File: config.mk
export PLATFORM = ihp-sg13g2
export DESIGN_NAME = sseg_scan_decoder
export DESIGN_NICKNAME = d
export VERILOG_FILES = /design/src/rtl/sseg_pkg.sv /design/src/rtl/sseg_hex_decode.sv /design/src/rtl/sseg_scan_decoder.sv
export SDC_FILE = /design/constraint.sdc
export NUM_CORES = 1
export LEC_CHECK = 0
export ABC_AREA = 1
export BUFFER_PORTS_ARGS = -buffer_cell sg13g2_buf_2
export CAP_MARGIN = 20
export CELL_PAD_IN_SITES_DETAIL_PLACEMENT = 0
export CELL_PAD_IN_SITES_GLOBAL_PLACEMENT = 1
export CORE_MARGIN = 20
export CORE_UTILIZATION = 43
export DETAILED_ROUTE_END_ITERATION = 16
export PLACE_DENSITY_LB_ADDON = 0.1
export SLEW_MARGIN = 20
export SYNTH_ARGS = -nofsm -noshare
export SYNTH_HDL_FRONTEND = slang
export SYNTH_SLANG_ARGS = --single-unit
File: constraint.sdc
create_clock -name clk_i -period 1.3 [get_ports clk_i]
set_input_delay 0.26 -clock clk_i [delete_from_list [all_inputs] [get_ports clk_i]]
set_output_delay 0.26 -clock clk_i [all_outputs]
set_load 0.005 [all_outputs]
File: src/rtl/sseg_pkg.sv
// Shared definitions for the seven-segment scan decoder: FSM states, the
// active-low hex segment table (also used by the display multiplexer) and the idle anode code.
package sseg_pkg;

    typedef enum logic [1:0] {StIdle, StSettling, StHeld} scan_state_e;

    localparam logic [3:0] AN_IDLE = 4'hF;

    // Active-low {dp, g..a} patterns for hex 0..F with dp off; index 0 is the LSB entry.
    localparam logic [15:0][7:0] SEG_TABLE = {
        8'h8E, 8'h86, 8'hA1, 8'hC6, 8'h83, 8'h88, 8'h90, 8'h80,
        8'hF8, 8'h82, 8'h92, 8'h99, 8'hB0, 8'hA4, 8'hF9, 8'hC0
    };

    function automatic logic an_one_cold(input logic [3:0] an);
        return (an == 4'b1110) || (an == 4'b1101) || (an == 4'b1011) || (an == 4'b0111);
    endfunction

    function automatic logic [1:0] an_index(input logic [3:0] an);
        logic [1:0] idx;
        idx = 2'd0;
        for (int k = 0; k < 4; k++) begin
            if (!an[k]) idx = 2'(k);
        end
        return idx;
    endfunction

endpackage

File: src/rtl/sseg_hex_decode.sv
// Combinational reverse lookup of an active-low segment pattern to its hex value.
// The decimal point (bit 7) is ignored; valid_o is low when no table entry matches.
module sseg_hex_decode
    import sseg_pkg::*;
(
    input  logic [7:0] pattern_i,
    output logic [3:0] value_o,
    output logic       valid_o
);

    always_comb begin
        value_o = 4'h0;
        valid_o = 1'b0;
        for (int i = 0; i < 16; i++) begin
            if (pattern_i[6:0] == SEG_TABLE[i][6:0]) begin
                value_o = 4'(i);
                valid_o = 1'b1;
            end
        end
    end

endmodule

File: src/rtl/sseg_scan_decoder.sv
// Recovers the four digit patterns from a scanned, multiplexed 7-segment bus.
// Optional hex decoding of the captured digits is compiled in with SSEG_HEX_DECODE_EN.
module sseg_scan_decoder
    import sseg_pkg::*;
#(
    parameter int unsigned SETTLE  = 4,
    parameter int unsigned TIMEOUT = 1024
) (
    input  logic       clk_i,
    input  logic       rst_ni,
    input  logic [3:0] an_i,
    input  logic [7:0] sseg_i,
    output logic [7:0] digit0_o,
    output logic [7:0] digit1_o,
    output logic [7:0] digit2_o,
    output logic [7:0] digit3_o,
    output logic       frame_valid_o,
    output logic       illegal_o,
    output logic       stale_o,
    output logic [3:0] hex0_o,
    output logic [3:0] hex1_o,
    output logic [3:0] hex2_o,
    output logic [3:0] hex3_o,
    output logic [3:0] hex_valid_o
);

    localparam int unsigned   TW      = $clog2(TIMEOUT + 1);
    localparam logic [7:0]    CNT_MAX = 8'(SETTLE);
    localparam logic [7:0]    CNT_CAP = 8'(SETTLE - 1);
    localparam logic [TW-1:0] TMO_MAX = TW'(TIMEOUT);

    logic [3:0]      an_q;
    logic [7:0]      sseg_q;
    logic [7:0]      cnt_q, cnt_d;
    scan_state_e     state_q, state_d;
    logic [3:0]      seen_q, seen_d;
    logic [3:0][7:0] digit_q, digit_d;
    logic            frame_q, frame_d;
    logic            illegal_q, illegal_d;
    logic [TW-1:0]   tmo_q, tmo_d;
    logic            an_change;
    logic            capture;
    logic [1:0]      cap_idx;

    always_comb begin
        an_change = (an_i != an_q);
        // The SETTLE-th stable sample of the registered pattern completes the dwell.
        capture   = (state_q == StSettling) && (cnt_q == CNT_CAP) && an_one_cold(an_q);
        cap_idx   = an_index(an_q);

        if (an_change)              cnt_d = 8'd0;
        else if (cnt_q == CNT_MAX)  cnt_d = cnt_q;
        else                        cnt_d = cnt_q + 8'd1;

        state_d = state_q;
        unique case (state_q)
            StSettling:     if (capture) state_d = StHeld;
            StIdle, StHeld: state_d = state_q;
            default:        state_d = StIdle;
        endcase
        if (an_change) state_d = an_one_cold(an_i) ? StSettling : StIdle;

        illegal_d = an_change && (an_i != AN_IDLE) && !an_one_cold(an_i);

        digit_d = digit_q;
        if (capture) digit_d[cap_idx] = sseg_q;

        // A completed mask is reported and cleared one edge after the completing capture.
        frame_d = (seen_q == 4'hF);
        seen_d  = frame_d ? 4'h0 : seen_q;
        if (capture) seen_d[cap_idx] = 1'b1;

        if (capture)              tmo_d = '0;
        else if (tmo_q == TMO_MAX) tmo_d = tmo_q;
        else                      tmo_d = tmo_q + TW'(1);
    end

    always_ff @(posedge clk_i or negedge rst_ni) begin
        if (!rst_ni) begin
            an_q      <= AN_IDLE;
            sseg_q    <= 8'hFF;
            cnt_q     <= 8'd0;
            state_q   <= StIdle;
            seen_q    <= 4'h0;
            digit_q   <= {4{8'hFF}};
            frame_q   <= 1'b0;
            illegal_q <= 1'b0;
            tmo_q     <= '0;
        end else begin
            an_q      <= an_i;
            sseg_q    <= sseg_i;
            cnt_q     <= cnt_d;
            state_q   <= state_d;
            seen_q    <= seen_d;
            digit_q   <= digit_d;
            frame_q   <= frame_d;
            illegal_q <= illegal_d;
            tmo_q     <= tmo_d;
        end
    end

    assign digit0_o      = digit_q[0];
    assign digit1_o      = digit_q[1];
    assign digit2_o      = digit_q[2];
    assign digit3_o      = digit_q[3];
    assign frame_valid_o = frame_q;
    assign illegal_o     = illegal_q;
    assign stale_o       = (tmo_q == TMO_MAX);

`ifdef SSEG_HEX_DECODE_EN
    logic [3:0][3:0] hex_val;

    for (genvar k = 0; k < 4; k++) begin : g_hex
        sseg_hex_decode u_hex_decode (
            .pattern_i (digit_q[k]),
            .value_o   (hex_val[k]),
            .valid_o   (hex_valid_o[k])
        );
    end

    assign hex0_o = hex_val[0];
    assign hex1_o = hex_val[1];
    assign hex2_o = hex_val[2];
    assign hex3_o = hex_val[3];
`else
    assign hex0_o      = 4'h0;
    assign hex1_o      = 4'h0;
    assign hex2_o      = 4'h0;
    assign hex3_o      = 4'h0;
    assign hex_valid_o = 4'h0;
`endif

endmodule

==> results.py <==
metrics = {
    "status": {
        "outcome": "complete, but fails checks",
        "violations": "fanout limit",
    },
    "power_and_ir_drop": {
        "power_density_nw_per_um2": 704.4,
        "worst_ir_drop_vdd_mv": 8.921,
        "finalPower_uw": 4858,
        "p_leak_uw": 0.4206,
    },
    "synth": {
        "ys_types": 23,
        "netlist_area_um2": 5906,
        "synthSimpleGateAreaFrac_pct": 24.15,
        "synth_compound_area_share_pct": 3.226,
        "ys.warnings.count": 1,
        "synth_area_per_cell_um2": 16.01,
        "ys_seq_elements": 71,
        "synth.area.mux_share_pct": 0,
        "synth_xor_area_share_pct": 1.475,
        "yosysSeqAreaShare_pct": 58.89,
        "synthCells": 369,
        "synth_comb_area_leader": "simple AND/OR/NAND/NOR gates",
    },
    "cts": {
        "htree_levels": 4,
        "clk_latency_ns": 0.33,
        "cts_tree": "done",
        "clockBufferDepth": 2,
        "postCtsSetupBuffers": 0,
        "cts_root_buf": "buf_4",
        "postCtsHoldBufs": 0,
        "clock_sinks": 71,
        "numCtsBuffers": 17,
        "path_clk_slew_ns": 0.03,
    },
    "worst_setup_path": {
        "slowest_delay_ns": 0.20,
        "worst_ep_arrival_time_ns": 0.95,
        "critPathSlowestCell": "dfrbpq_1",
        "crit_required_ns": 1.04,
        "cp_max_fo": 4,
        "path_cells": "nor4_1 -> and3_1 -> buf_2",
        "endpoint_kind": "output pin",
        "worstSetupPathType": "reg -> out",
        "cp-start-kind": "flop",
    },
    "final_layout": {
        "area_growth_pct": 16.77,
        "mostFrequentLayoutCell": "inv_1",
        "utilization_pct": 52.14,
        "diodes": 0,
        "final_cell_mix": "78 x inv_1, 71 x dfrbpq_1, 68 x nand2_1, 50 x buf_2, 30 x buf_1",
        "drive_above_1_share_pct": 18.49,
        "finalNetCount": 472,
        "stdcell_count": 465,
        "fill_cells": 792,
    },
    "timing": {
        "hold_ws_ns": 0.03736,
        "finalCritPeriodShare_pct": 92.88,
        "hold_viol_final": 0,
        "worst_pin_slew_ns": 0.4078,
        "drv_fanout": 1,
        "clock_skew_ns": 0.003443,
        "rsz0062_at_grt": "yes",
        "finalMaxSlewViolations": 0,
        "clock.fmax_mhz": 828.2,
        "final.min_clock_period_ns": 1.207,
        "setup_viol": 0,
        "layout_setup_ws_ns": 0.09256,
        "slew_headroom_pct": 83.73,
    },
    "flow_run": {
        "cap_violations": 0,
    },
    "placed_design": {
        "dp_cells": 439,
        "finalWeightedCongestion": 0.5009,
        "dpl_worst_slack_ns": 0.08274,
        "dp_hpwl_um": 7819,
        "port_buffers": 48,
    },
    "route": {
        "wl_um": 9971,
        "drc": 0,
        "num_vias": 2441,
        "wl_per_cell_um": 21.44,
        "drtIter0Drc": 95,
        "first_pass_iters": 4,
        "ant_nets": 0,
        "viasPerCell": 5.249,
    },
    "floorplanning": {
        "placementRows": 30,
        "core-area_um2": 13230,
        "tapCellCount": 0,
        "die_w_um": 157.2,
        "dieArea_um2": 24710,
        "start_util_pct": 44.65,
        "io_pins": 69,
        "dieHeight_um": 157.2,
    },
    "grt": {
        "overflow": 0,
        "grt_use_total_pct": 5.844,
        "grt_pass1_wl_um": 16110,
        "grt_pass1_vias": 2600,
        "antenna_found_initial": 0,
        "grt_max_degree": 17,
    },
    "hold_path": {
        "holdCritPathClass": "in -> reg",
    },
}
## layout make-up
| class | instances | area [um^2] | area share [%] |
|---|---|---|---|
| sequential | 71 | 3478 | 50.43 |
| multi-input combinational | 193 | 1704 | 24.70 |
| timing repair buffer | 83 | 723.9 | 10.50 |
| inverter | 72 | 404.6 | 5.867 |
| clock buffer | 17 | 391.9 | 5.683 |
| tie | 20 | 145.2 | 2.105 |
| clock inverter | 9 | 48.99 | 0.7103 |
## routing by layer
metal	up-vias	wire length, um	GRT usage [%]
Metal4	0	133	0
Metal3	22	4424	9.675
Metal1	1356	-	-
Metal5	-	0	0
Metal2	1063	5413	14.21
## registers in the layout (all words and copies together), names as in the netlist
signal         cells
digit3_o           8
digit2_o           8
cnt_q              8
tmo_q             11
illegal_o          1
an_q               4
digit0_o           8
state_q            2
digit1_o           8
seen_q             4
frame_valid_o      1
sseg_q             8
## path summary, 6_finish.rpt
kind                       slack [ns]                     from  cells past startpoint                       to
setup / recovery                 0.09     tmo_q[0]$_DFFE_PN0P_                      3                  stale_o
hold / removal                   0.04                sseg_i[1]                      2      sseg_q[1]$_DFF_PN1_
setup reg to reg                 0.10     cnt_q[2]$_DFFE_PN0P_                      9  digit0_o[4]$_DFFE_PN1P_
hold reg to reg                  0.29  digit0_o[6]$_DFFE_PN1P_                      2  digit0_o[6]$_DFFE_PN1P_
max in group asynchronous        0.74                   rst_ni                      3  digit3_o[3]$_DFFE_PN1P_
min in group asynchronous        0.18                   rst_ni                      1     cnt_q[5]$_DFFE_PN0P_
## cell usage after synthesis, drive strengths merged
master | instances | area share (%)
nor4 | 4 | 0.74
and3 | 2 | 0.43
nand3 | 7 | 1.1
inv | 72 | 6.9
buf | 32 | 5.3
nor2b | 8 | 1.2
nor3 | 18 | 2.8
nand2 | 78 | 10
tielo | 1 | 0.12
o21ai | 15 | 2.3
and2 | 1 | 0.15
xnor2 | 6 | 1.5
a21oi | 6 | 0.92
dfrbpq | 71 | 59
nand4 | 24 | 4.4
nor2 | 24 | 3.1
## power breakdown
part	total, uW	internal [uW]	switching [uW]
Clock	1530	946	587
Sequential	3140	3080	61.5
Combinational	187	85.8	102
## cell families after synthesis
kind of cell | Yosys count
AND/OR/NAND/NOR | 166
XOR/XNOR | 6
buffers and inverters | 104
other | 1
flip-flops | 71
AO/OA/AOI/OAI | 21
## worst max-delay path: cells and delay by family (launching register included)
kind | cells | cell delay, ns
and+or+nand+nor | 2 | 0.34
DFF | 1 | 0.20
buffers and inverters | 1 | 0.08
## metrics by stage
step	instance area, um^2	TNS (ns)
final	6897	0
after global routing	6897	-0.01324
after CTS	6891	0
after detailed placement	6450	0
after global placement	6450	0
after floorplan	6044	0
## what timing repair did
action | 4_1_cts | 5_1_grt
resized for setup | 0 | 1
hold endpoints to repair | 0 | 0
setup endpoints to repair | 0 | 3
(Power assumes the default switching activity.)
